===== src/rtl/multicycle_controller_pkg.sv =====
// Shared types and encodings for the multicycle MIPS-style controller.
// Latency: n/a (declarations only).
// Backpressure: n/a.
package multicycle_controller_pkg;

    typedef enum logic [3:0] {
        FETCH,
        DECODE,
        MEMADR,
        MEMREAD,
        MEMWB,
        MEMWRITE,
        EXECUTE,
        ALUWB,
        BRANCH,
        ADDIEX,
        ADDIWB,
        JUMP
    } state_t;

    // ALU operation codes (3-bit native width, zero-extended at the top)
    localparam logic [2:0] ALU_AND = 3'b000;
    localparam logic [2:0] ALU_OR  = 3'b001;
    localparam logic [2:0] ALU_ADD = 3'b010;
    localparam logic [2:0] ALU_SUB = 3'b110;
    localparam logic [2:0] ALU_SLT = 3'b111;

    // Opcodes
    localparam logic [5:0] OP_RTYPE = 6'b000000;
    localparam logic [5:0] OP_LW    = 6'b100011;
    localparam logic [5:0] OP_SW    = 6'b101011;
    localparam logic [5:0] OP_BEQ   = 6'b000100;
    localparam logic [5:0] OP_ADDI  = 6'b001000;
    localparam logic [5:0] OP_J     = 6'b000010;

    // R-type function fields
    localparam logic [5:0] FUNCT_ADD = 6'b100000;
    localparam logic [5:0] FUNCT_SUB = 6'b100010;
    localparam logic [5:0] FUNCT_AND = 6'b100100;
    localparam logic [5:0] FUNCT_OR  = 6'b100101;
    localparam logic [5:0] FUNCT_SLT = 6'b101010;

    // ALU B-operand select
    localparam logic [1:0] SRCB_B      = 2'b00;
    localparam logic [1:0] SRCB_FOUR   = 2'b01;
    localparam logic [1:0] SRCB_IMM    = 2'b10;
    localparam logic [1:0] SRCB_IMM_SH = 2'b11;

    // Next-PC select
    localparam logic [1:0] PCSRC_ALU    = 2'b00;
    localparam logic [1:0] PCSRC_ALUOUT = 2'b01;
    localparam logic [1:0] PCSRC_JUMP   = 2'b10;

    typedef struct packed {
        logic       pc_en;
        logic       iord;
        logic       ir_write;
        logic       mem_read;
        logic       mem_write;
        logic       reg_write;
        logic       reg_dst;
        logic       mem2reg;
        logic       alu_src_a;
        logic [1:0] alu_src_b;
        logic [1:0] pc_src;
        logic [2:0] alu_op;
        logic       illegal_op;
    } control_sig_t;

    // Quiescent control word: nothing enabled, ALU left on add
    function automatic control_sig_t ctl_idle();
        control_sig_t c;
        c        = '0;
        c.alu_op = ALU_ADD;
        return c;
    endfunction

endpackage


===== src/rtl/alu_decoder_mc.sv =====
// Maps the R-type funct field onto a 3-bit ALU operation code.
// Latency: combinational.
// Backpressure: none; unknown funct reports funct_ok=0 and returns add.
module alu_decoder_mc
    import multicycle_controller_pkg::*;
(
    input  logic [5:0] funct,
    output logic [2:0] alu_op,
    output logic       funct_ok
);

    // funct lookup; anything outside the supported set is flagged
    always_comb begin
        alu_op   = ALU_ADD;
        funct_ok = 1'b1;
        case (funct)
            FUNCT_ADD: alu_op = ALU_ADD;
            FUNCT_SUB: alu_op = ALU_SUB;
            FUNCT_AND: alu_op = ALU_AND;
            FUNCT_OR:  alu_op = ALU_OR;
            FUNCT_SLT: alu_op = ALU_SLT;
            default:   funct_ok = 1'b0;
        endcase
    end

endmodule


===== src/rtl/multicycle_controller.sv =====
// Multicycle datapath controller: FSM sequencing fetch/decode/execute/memory/writeback.
// Latency: lw 5, sw/R/addi 4, beq/j 3, illegal 2 cycles with memory always ready.
// Backpressure: FETCH, MEMREAD and MEMWRITE hold (outputs stable) until mem_ready.
module multicycle_controller
    import multicycle_controller_pkg::*;
#(
    parameter int ALUCTRL_W     = 3,
    parameter bit MEM_HANDSHAKE = 1'b1
) (
    input  logic                 clk,
    input  logic                 reset,
    input  logic [5:0]           op,
    input  logic [5:0]           funct,
    input  logic                 zero,
    input  logic                 mem_ready,
    output logic                 pc_en,
    output logic                 iord,
    output logic                 ir_write,
    output logic                 mem_read,
    output logic                 mem_write,
    output logic                 reg_write,
    output logic                 reg_dst,
    output logic                 mem2reg,
    output logic                 alu_src_a,
    output logic [1:0]           alu_src_b,
    output logic [1:0]           pc_src,
    output logic [ALUCTRL_W-1:0] alu_control,
    output logic                 illegal_op
);

    state_t       state;
    state_t       state_nxt;
    control_sig_t ctl;
    logic [2:0]   funct_alu;
    logic         funct_ok;
    logic         mem_done;

    // Without the handshake every memory access completes in its first cycle
    assign mem_done = MEM_HANDSHAKE ? mem_ready : 1'b1;

    alu_decoder_mc u_alu_decoder (
        .funct    (funct),
        .alu_op   (funct_alu),
        .funct_ok (funct_ok)
    );

    // State register; reset abandons any instruction in flight
    always_ff @(posedge clk or posedge reset) begin
        if (reset) begin
            state <= FETCH;
        end else begin
            state <= state_nxt;
        end
    end

    // Next-state and control decode; reset blanks all outputs immediately
    always_comb begin
        state_nxt = state;
        ctl       = ctl_idle();
        case (state)
            FETCH: begin
                ctl.mem_read  = 1'b1;
                ctl.alu_src_b = SRCB_FOUR;
                ctl.pc_src    = PCSRC_ALU;
                // IR and PC commit only once the instruction word is back
                if (mem_done) begin
                    ctl.ir_write = 1'b1;
                    ctl.pc_en    = 1'b1;
                    state_nxt    = DECODE;
                end
            end
            DECODE: begin
                // Speculatively compute the branch target
                ctl.alu_src_b = SRCB_IMM_SH;
                case (op)
                    OP_LW, OP_SW: state_nxt = MEMADR;
                    OP_RTYPE:     state_nxt = EXECUTE;
                    OP_BEQ:       state_nxt = BRANCH;
                    OP_ADDI:      state_nxt = ADDIEX;
                    OP_J:         state_nxt = JUMP;
                    default: begin
                        ctl.illegal_op = 1'b1;
                        state_nxt      = FETCH;
                    end
                endcase
            end
            MEMADR: begin
                ctl.alu_src_a = 1'b1;
                ctl.alu_src_b = SRCB_IMM;
                state_nxt     = (op == OP_LW) ? MEMREAD : MEMWRITE;
            end
            MEMREAD: begin
                ctl.mem_read = 1'b1;
                ctl.iord     = 1'b1;
                if (mem_done) begin
                    state_nxt = MEMWB;
                end
            end
            MEMWB: begin
                ctl.reg_write = 1'b1;
                ctl.mem2reg   = 1'b1;
                state_nxt     = FETCH;
            end
            MEMWRITE: begin
                ctl.mem_write = 1'b1;
                ctl.iord      = 1'b1;
                if (mem_done) begin
                    state_nxt = FETCH;
                end
            end
            EXECUTE: begin
                ctl.alu_src_a = 1'b1;
                ctl.alu_src_b = SRCB_B;
                if (funct_ok) begin
                    ctl.alu_op = funct_alu;
                    state_nxt  = ALUWB;
                end else begin
                    ctl.illegal_op = 1'b1;
                    state_nxt      = FETCH;
                end
            end
            ALUWB: begin
                ctl.reg_write = 1'b1;
                ctl.reg_dst   = 1'b1;
                state_nxt     = FETCH;
            end
            BRANCH: begin
                ctl.alu_src_a = 1'b1;
                ctl.alu_src_b = SRCB_B;
                ctl.alu_op    = ALU_SUB;
                ctl.pc_src    = PCSRC_ALUOUT;
                // Taken only when the compare produced equality
                ctl.pc_en     = zero;
                state_nxt     = FETCH;
            end
            ADDIEX: begin
                ctl.alu_src_a = 1'b1;
                ctl.alu_src_b = SRCB_IMM;
                state_nxt     = ADDIWB;
            end
            ADDIWB: begin
                ctl.reg_write = 1'b1;
                state_nxt     = FETCH;
            end
            JUMP: begin
                ctl.pc_en  = 1'b1;
                ctl.pc_src = PCSRC_JUMP;
                state_nxt  = FETCH;
            end
            default: begin
                state_nxt = FETCH;
            end
        endcase
        if (reset) begin
            ctl = ctl_idle();
        end
    end

    assign pc_en       = ctl.pc_en;
    assign iord        = ctl.iord;
    assign ir_write    = ctl.ir_write;
    assign mem_read    = ctl.mem_read;
    assign mem_write   = ctl.mem_write;
    assign reg_write   = ctl.reg_write;
    assign reg_dst     = ctl.reg_dst;
    assign mem2reg     = ctl.mem2reg;
    assign alu_src_a   = ctl.alu_src_a;
    assign alu_src_b   = ctl.alu_src_b;
    assign pc_src      = ctl.pc_src;
    assign alu_control = ALUCTRL_W'(ctl.alu_op);
    assign illegal_op  = ctl.illegal_op;

endmodule


===== config.mk =====
export PLATFORM = asap7
export DESIGN_NAME = multicycle_controller
export DESIGN_NICKNAME = d
export VERILOG_FILES = /design/src/rtl/multicycle_controller_pkg.sv /design/src/rtl/alu_decoder_mc.sv /design/src/rtl/multicycle_controller.sv
export SDC_FILE = /design/constraint.sdc
export NUM_CORES = 1
export LEC_CHECK = 0
export ABC_AREA = 1
export BUFFER_PORTS_ARGS = -buffer_cell BUFx2_ASAP7_75t_R
export CORE_MARGIN = 2.5
export CORE_UTILIZATION = 50
export CORNER = BC
export DETAILED_ROUTE_END_ITERATION = 10
export PLACE_DENSITY = 0.83
export REMOVE_ABC_BUFFERS = 1
export SLEW_MARGIN = 5
export SYNTH_ARGS = -nofsm -noshare
export SYNTH_HDL_FRONTEND = slang
export SYNTH_SLANG_ARGS = --single-unit

===== constraint.sdc =====
# times in ps, capacitances in fF
create_clock -name clk -period 180 [get_ports clk]
set_input_delay 18 -clock clk [delete_from_list [all_inputs] [get_ports clk]]
set_output_delay 18 -clock clk [all_outputs]
set_load 1 [all_outputs]

==> summary.txt, run 1 <==
Run status
  • Status: finished, violations left
  • Violations in the final reports: setup timing

Layout
  • Ant. Diodes: 0
  • Biggest regs: state (4)
  • Nets: approximately 180
  • Final core occ: 0.8527
  • Largest register FFs: 4
  • # fillers: 79
  • P&R area growth vs syn: 51.98%
  • Share of cells above drive strength 1: 0.5030
  • Biggest register: state

Yosys
  • Post-synthesis register bit count: 4
  • Cell Area, Synth: 11.39 um2
  • Post-synth cell types: 26
  • Post-synth top area share: 0.1332
  • Cell accounting for the most synthesized area: DFFASRHQNx1
  • Area contributors post-synth: DFFASRHQNx1, NAND2x1, NOR2x1
  • Simple-Gate Fraction of Synth Area: 0.5262
  • Compound-Gate Fraction of Synth Area: 0.2471
  • Adder-Cell Fraction of Synth Area: 0
  • Xor and xnor area share after synthesis: 0
  • Combinational family with the most area after synthesis: simple AND/OR/NAND/NOR gates
  • Mapped Cells: 108
  • Register area share after synthesis: 0.1332
  • Syn_area_per_cell: 0.1054 um2
  • Synth warn: 1

Setup path
  • Type of origin of the critical path: flop
  • CP startpoint: state[1]
  • FF-to-FF End: state[0]
  • Worst reg-to-reg setup slack: -8 ps
  • Critical path arrival: between 150 and 200 ps
  • Crit Path Class: reg -> out
  • Critical Path End: illegal_op
  • Critical path required time: 162 ps
  • Critical R2R Launch: state[1]
  • Reg2Reg Depth: 7
  • Crit Path Max Fanout: 5
  • CP Capture Type: output pin

Floorplan
  • Starting density of the core: 0.5611
  • Total I/O pin count: 33
  • Die height: 9.772 um
  • Die Area: 95.49 um2
  • Row count: 16
  • Core ar.: 20.30 um2
  • Die width: 9.772 um

STA
  • Relative slew slack: 0.8568
  • RSZ-0062 raised after global routing: true
  • Worst setup margin: -19.10 ps
  • Final worst-path cycle share: 1.106
  • Fin. Hold Viols: 0
  • Worst Max-Slew Pin Slew: about 46 ps
  • Clock Skew: 1.328 ps
  • Crit path time final: 199.1 ps
  • Slew Limit Fails: 0
  • # setup viols final: 14
  • Fmax: 5023 MHz
  • Final setup TNS: -153.3 ps

Drt
  • DRC Markers: 0
  • WL final: 384 um
  • Via density: 5.964
  • Wire length per cell: 1.949 um
  • DRT iter0 DRCs: 2
  • Router iterations before antenna repair: 2
  • Antenna viol nets, final: 0
  • Vias: 1,175

GRT
  • Global-route wire length before repair: 528 um
  • Largest net degree at the start of global routing: 15
  • Gr usage total: 0.04263
  • GRT overflow: 0
  • Vias in the first global route: around 1,100

CTS
  • Hold Buf Count CTS: 0
  • CTS clk-pin slew, worst paths: between 7 and 8 ps
  • H-tree depth: 1
  • Later-pin clock latency in the skew report: 26 ps
  • TritonCTS clock tree: built
  • Clock Sinks: 4
  • Total CTS buffers: 3
  • Root Driver: BUFx2
  • Clock buffer depth: 2

Place
  • Final Wtd Congestion: 0.4786
  • # port buffers: 32
  • HPWL Detailed: about 270 um

Flow run
  • Max-Cap Viols: 0

Power
  • Pleak: between 10 and 15 nW
  • Power Dens Cells: 28,790 mW/mm2
  • Maximum vdd drop: between 10 and 15 mV

Min path
  • Worst hold path class: in -> async
synthesized netlist by cell type:
| library cell | n |
|---|---|
| AOI21x1 | 8 |
| NOR3x1 | 1 |
| BUFx4f | 1 |
| AO32x1 | 1 |
| OR3x1 | 1 |
| OR2x2 | 1 |
| AO21x1 | 4 |
| INVx3 | 2 |
| OAI21x1 | 5 |
| AND2x4 | 2 |
| DFFASRHQNx1 | 4 |
| TIEHIx1 | 1 |
| AND2x2 | 10 |
| AO21x2 | 1 |
| AND3x1 | 7 |
| BUFx6f | 1 |
| NOR2x2 | 1 |
| OA21x2 | 3 |
| NAND2x2 | 1 |
| OAI22x1 | 1 |
| NOR2x1 | 15 |
| INVx1 | 14 |
| AO221x2 | 1 |
| OA211x2 | 1 |
| NAND2x1 | 15 |
| NAND3x1 | 6 |
report_power, final:
part	total, mW	switching (mW)	internal (mW)
registers	0.0628	0.0172	0.0456
logic	0.400	0.201	0.199
clock network	0.0357	0.0138	0.0219
area by class of cell:
type	count	area (um2)	area share
inverter	16	0.7582	0.04381
tie	4	0.1750	0.01011
clock buffer	3	0.2187	0.01264
sequential	4	1.516	0.08762
timing repair buffer	53	4.491	0.2595
multi-input combinational	85	9.215	0.5324
tap	32	0.9331	0.05392
worst min-delay path by stage:
stage	from	to	slack [ps]	depth (start not counted)
2_1_floorplan	reset	state[0]	11	1
3_3_place_gp	reset	state[1]	37	2
3_5_place_dp	reset	state[1]	38	2
4_1_cts	reset	state[1]	5	2
5_1_grt	reset	state[2]	6	2
6_report	reset	state[2]	7	2
routing by layer:
metal | vias to the layer above | track usage | part of all wire | wire, um
M6 | 0 | 0 | 0 | 0
M1 | 461 | - | - | -
M7 | - | 0 | 0 | 0
M4 | 21 | 0.01945 | 0.14 | 52
M5 | 0 | 0.02468 | 0.057 | 22
M2 | 592 | 0.07555 | 0.31 | 119
M3 | 101 | 0.08806 | 0.49 | 189
placed cells by master (no fill, tap or decap), drive strengths merged:
master      n
AND2       12
AND3        7
AO21        5
AO221       1
AO32        1
AOI21       8
BUF        56
DFFASRHQN   4
INV        16
NAND2      16
NAND3       6
NOR2       16
NOR3        1
OA21        3
OA211       1
OAI21       5
OAI22       1
OR2         1
OR3         1
TIEHI       4
metrics by stage:
| stage | cell area [um2] | setup slack, ps | cells | total power, mW | hold WS (ps) |
|---|---|---|---|---|---|
| after global placement | 14.96 | 8.538 | 178 | 0.3509 | 37.18 |
| after floorplan | 11.26 | 16.83 | 109 | 0.2777 | 10.93 |
| after global routing | 17.31 | -23.79 | 197 | 0.5153 | 6.446 |
| final | 17.31 | -19.10 | 197 | 0.4983 | 7.100 |
| after detailed placement | 14.96 | 5.161 | 178 | 0.3538 | 37.59 |
| after CTS | 16.21 | -14.74 | 190 | 0.4415 | 4.667 |
kinds of logic (layout without fill, tap and decap cells):
family	after synthesis	count (layout)
buffers and inverters	18	72
AO/OA/AOI/OAI	25	25
flip-flops	4	4
other	1	4
AND/OR/NAND/NOR	60	60
what timing repair did:
item / 4_1_cts / 5_1_grt
pin swaps: 5 / 10
setup endpoints to repair: 8 / 12
resized for setup: 8 / 12
cloned: 0 / 0
setup buffers: 9 / 7
worst max-delay path: stages, from the launching register on:
cell and delay, ps:
DFFASRHQNx1 57, AND2x4 25, NAND2x1 17, NOR2x1 14, NAND3x1 13, OAI22x1 12
BUFx2 17
(Power assumes the default switching activity.)
==> run 2: changes to the inputs <==
Settings changed: CORE_UTILIZATION 50 to 54, PLACE_DENSITY 0.83 to 0.88.
Clock period 180 ps to 240 ps, I/O delays scaled along.
==> summary.txt, run 2 (synthesized netlist as in run 1, its figures left out) <==
Run status
  • Status: finished, final reports clean

Setup path
  • CP startpoint: state[0]
  • CP max-delay cell: DFFASRHQNx1
  • Worst reg-to-reg setup slack: roughly 71 ps
  • Crit-path max cell delay: 61 ps
  • Critical path required time: 216 ps
  • FF-to-FF End: state[1]
  • Type of origin of the critical path: flop
  • Crit Path Max Fanout: 7
  • Reg2Reg Depth: 5
  • Cells along the critical path: INVx3 -> NOR2x1 -> NAND2x1 -> NAND2x1 -> AO21x1 -> AO21x2 -> BUFx2
  • CP Capture Type: output pin
  • Critical R2R Launch: state[0]
  • Crit Path Class: reg -> out
  • Cell mode on critical path: NAND2x1
  • Critical path arrival: 195 ps

STA
  • Slew Limit Fails: 0
  • Clock Skew: 0.8580 ps
  • # setup viols final: 0
  • Relative slew slack: 0.8298
  • Fmax: 4567 MHz
  • RSZ-0062 raised after global routing: false
  • Final worst-path cycle share: 0.9124
  • Final setup TNS: 0 ps
  • Worst Max-Slew Pin Slew: around 54 ps
  • Fin. Hold Viols: 0
  • Crit path time final: about 220 ps

CTS
  • Total CTS buffers: 3
  • Root Driver: BUFx2
  • CTS clk-pin slew, worst paths: 7 ps
  • Resized Gates After CTS: 0
  • TritonCTS clock tree: built
  • Later-pin clock latency in the skew report: 25 ps
  • Clock Sinks: 4
  • H-tree depth: 1
  • Clock buffer depth: 2
  • Setup bufs post-CTS: 0
  • Hold Buf Count CTS: 0

Drt
  • Vias: 987
  • Antenna viol nets, final: 0
  • Router iterations before antenna repair: 2
  • DRC Markers: 0
  • Via density: 5.608
  • Wire length per cell: 1.602 um
  • DRT iter0 DRCs: 4
  • WL final: 282 um

Place
  • DP Area: 14.52 um2
  • HPWL Detailed: 263.5 um
  • Final Wtd Congestion: between 0.4 and 0.5
  • # port buffers: 32

Floorplan
  • Die height: 9.592 um
  • Total I/O pin count: 33
  • Core ar.: 19.60 um2
  • Die Area: 92.01 um2
  • Starting density of the core: 0.5811
  • Row count: 16
  • Die width: 9.592 um

GRT
  • Global-route wire length before repair: approximately 460 um
  • Largest net degree at the start of global routing: 15
  • Gr usage total: 0.03838
  • Vias in the first global route: 972
  • GRT overflow: 0

Power
  • Pleak: approximately 9 nW
  • Power Dens Cells: 18,880 mW/mm2
  • Maximum vdd drop: 6.654 mV
  • PnR Total Power: 0.2783 mW

Layout
  • Ant. Diodes: 0
  • Fin area: 14.74 um2
  • Commonest non-fill, non-tap cell in the layout: BUFx2
  • Biggest register: state
  • Most frequent cells in the layout: BUFx2, NOR2x1, NAND2x1, INVx1, AND2x2
  • Largest register FFs: 4
  • Nets: about 160
  • P&R area growth vs syn: 29.45%
  • Biggest regs: state (4)
  • Final core occ: 0.7522
  • Share of cells above drive strength 1: 0.4028

Flow run
  • Max-Cap Viols: 0

Min path
  • Worst hold path class: in -> async
run 2: how the worst max path moves through the flow:
stage                      endpoint  slack (ps)
after floorplan           alu_src_a          71
after global routing      alu_src_a          14
after detailed placement  alu_src_a          50
final                     alu_src_a          21
after CTS                 alu_src_a          22
after global placement    alu_src_a          55
run 2: area by class of cell:
type / instances / area, um2
flip-flops and latches: 4 / 1.516
fillers: 117 / 4.855
tie cells: 4 / 0.1750
inverters: 16 / 0.7582
multi-input cells: 85 / 8.806
clock buffers: 3 / 0.2187
repair buffers: 32 / 2.333
well taps: 32 / 0.9331
run 2: critical path: cells and delay by family, from the launching register on:
kind            cells  cell delay, ps
flops               1              61
simple gates        3              47
compound gates      2              34
buf+inv             2              26
run 2: through the flow:
| stage | instances | hold WS [ps] | setup WS (ps) |
|---|---|---|---|
| floorplan | 109 | 16.93 | 70.83 |
| global placement | 173 | 43.48 | 55.03 |
| detailed placement | 173 | 43.19 | 49.75 |
| CTS | 176 | 11.23 | 22.08 |
| global route | 176 | 12.02 | 13.71 |
| finish | 176 | 12.17 | 21.03 |
run 2: power by group:
| group | switching [mW] | internal, mW | leakage (nW) | total [mW] |
|---|---|---|---|---|
| Sequential | 0.0189 | 0.0342 | 0.436 | 0.0532 |
| Clock | 0.00995 | 0.0164 | 0.130 | 0.0264 |
| Combinational | 0.112 | 0.0866 | 8.28 | 0.199 |
| Total | 0.141 | 0.137 | 8.85 | 0.278 |
run 2: routing by layer:
metal  track usage  part of all wire  wire length [um]
M4         0.01848              0.12                35
M2         0.07323              0.36               101
M7               0                 0                 0
M6               0                 0                 0
M5         0.01550             0.050                14
M3         0.07914              0.46               131
==> run 3: changes to the inputs <==
Settings changed: CORE_UTILIZATION 54 to 52, CTS_BUF_LIST set to BUFx4_ASAP7_75t_R BUFx8_ASAP7_75t_R, PLACE_DENSITY 0.88 to 0.85.
Clock period 240 ps to 250 ps, I/O delays scaled along.
==> summary.txt, run 3 (synthesized netlist as in run 1, its figures left out) <==
CTS
  • Clock Sinks: 4
  • Later-pin clock latency in the skew report: 33 ps
  • Total CTS buffers: 3
  • Root Driver: BUFx4
  • Resized Gates After CTS: 0
  • TritonCTS clock tree: built
  • CTS clk-pin slew, worst paths: 7 ps
  • Setup bufs post-CTS: 0
  • Clock buffer depth: 2
  • Hold Buf Count CTS: 0
  • H-tree depth: 1

STA
  • Worst Max-Slew Pin Slew: around 55 ps
  • Fmax: about 4400 MHz
  • Final worst-path cycle share: 0.9052
  • Clock Skew: 0.5822 ps
  • RSZ-0062 raised after global routing: false
  • # setup viols final: 0
  • Fin. Hold Viols: 0
  • Relative slew slack: 0.8271
  • Final setup TNS: 0 ps
  • Slew Limit Fails: 0
  • Crit path time final: 226.3 ps

Drt
  • DRC Markers: 0
  • Routed wl M3: 122 um
  • Vias: roughly 1,000
  • Antenna viol nets, final: 0
  • DRT iter0 DRCs: 1
  • Wire length per cell: 1.568 um
  • WL final: 276 um
  • DR WL M4: 39 um
  • M2 wire length: 96 um
  • Via density: 5.653
  • Router iterations before antenna repair: 2

Run status
  • Status: finished, final reports clean

Layout
  • Biggest regs: state (4)
  • Largest register FFs: 4
  • Biggest register: state
  • Ant. Diodes: 0
  • Share of cells above drive strength 1: 0.4028
  • Final core occ: 0.7478
  • Most frequent cells in the layout: BUFx2, NOR2x1, NAND2x1, INVx1, AND2x2
  • P&R area growth vs syn: 30.22%
  • Nets: 162
  • Commonest non-fill, non-tap cell in the layout: BUFx2

GRT
  • Gr usage total: 0.03581
  • Largest net degree at the start of global routing: 15
  • Global-route wire length before repair: 437 um
  • GRT overflow: 0
  • Vias in the first global route: about 930

Min path
  • Worst hold path class: in -> async

Floorplan
  • Row count: 16
  • Total I/O pin count: 33
  • Die Area: roughly 94 um2
  • Die height: approximately 9.7 um
  • Die width: between 9 and 10 um
  • Starting density of the core: 0.5743
  • Core ar.: 19.83 um2

Power
  • Power Dens Cells: 18,810 mW/mm2
  • Maximum vdd drop: approximately 6.6 mV
  • Pleak: 8.945 nW

Place
  • # port buffers: 32
  • HPWL Detailed: around 260 um
  • Final Wtd Congestion: approximately 0.47

Setup path
  • Critical path required time: 225 ps
  • Cell mode on critical path: NAND2x1
  • Cells along the critical path: INVx3 -> NOR2x1 -> NAND2x1 -> NAND2x1 -> AO21x1 -> AO21x2 -> BUFx2
  • Crit-path max cell delay: slightly above 60 ps
  • CP Capture Type: output pin
  • Type of origin of the critical path: flop
  • Crit Path Class: reg -> out
  • Crit Path Max Fanout: 7
  • Top delay family on crit path: flip-flops
  • CP max-delay cell: DFFASRHQNx1
  • Critical path arrival: 201 ps
  • WP buf/inv: 2

Flow run
  • Max-Cap Viols: 0
run 3: cell type report:
cell class,instances,area [um2]
multi-input cells,85,8.806
fillers,119,5.001
repair buffers,32,2.333
flip-flops and latches,4,1.516
well taps,32,0.9331
inverters,16,0.7582
clock buffers,3,0.3062
tie cells,4,0.1750
run 3: power breakdown:
part           leakage, nW  internal (mW)  switching (mW)
Sequential           0.436         0.0328          0.0186
Combinational         8.28         0.0832           0.107
Clock                0.228         0.0284         0.00932
Total                 8.94          0.144           0.135
run 3: final timing paths:
check	startpoint	end	slack [ps]	cells past startpoint
worst max-delay path	state[0]	alu_src_a	24	7
worst min-delay path	reset	state[3]	5	2
worst max register to register	state[0]	state[1]	80	5
worst min register to register	state[2]	state[2]	64	2
max in group asynchronous	reset	state[1]	232	2
min in group clk	mem_ready	state[2]	22	4
run 3: worst register-to-register path: stages (launching register included):
cell and delay, ps:
DFFASRHQNx1 61, NOR2x1 28, OAI21x1 21, AOI21x1 16
AND2x2 21, AOI21x1 9
run 3: stage by stage:
| stage | area, um2 | instances | power [mW] | setup slack [ps] | hold WS (ps) |
|---|---|---|---|---|---|
| after floorplan | 11.26 | 109 | 0.1999 | 79.83 | 17.93 |
| after global routing | 14.83 | 176 | 0.2913 | 18.50 | 5.077 |
| after detailed placement | 14.52 | 173 | 0.2425 | 59.30 | 44.10 |
| after CTS | 14.83 | 176 | 0.2803 | 24.58 | 4.339 |
| after global placement | 14.52 | 173 | 0.2399 | 63.84 | 44.06 |
| final | 14.83 | 176 | 0.2789 | 23.70 | 5.180 |
run 3: routing by layer:
| layer | up-vias | part of all wire | global-route usage |
|---|---|---|---|
| M4 | 14 | 0.14 | 0.02045 |
| M2 | 497 | 0.35 | 0.07167 |
| M5 | 0 | 0.065 | 0.01349 |
| M1 | 419 | - | - |
| M3 | 65 | 0.44 | 0.06893 |
| M6 | 0 | 0 | 0 |
| M7 | - | 0 | 0 |
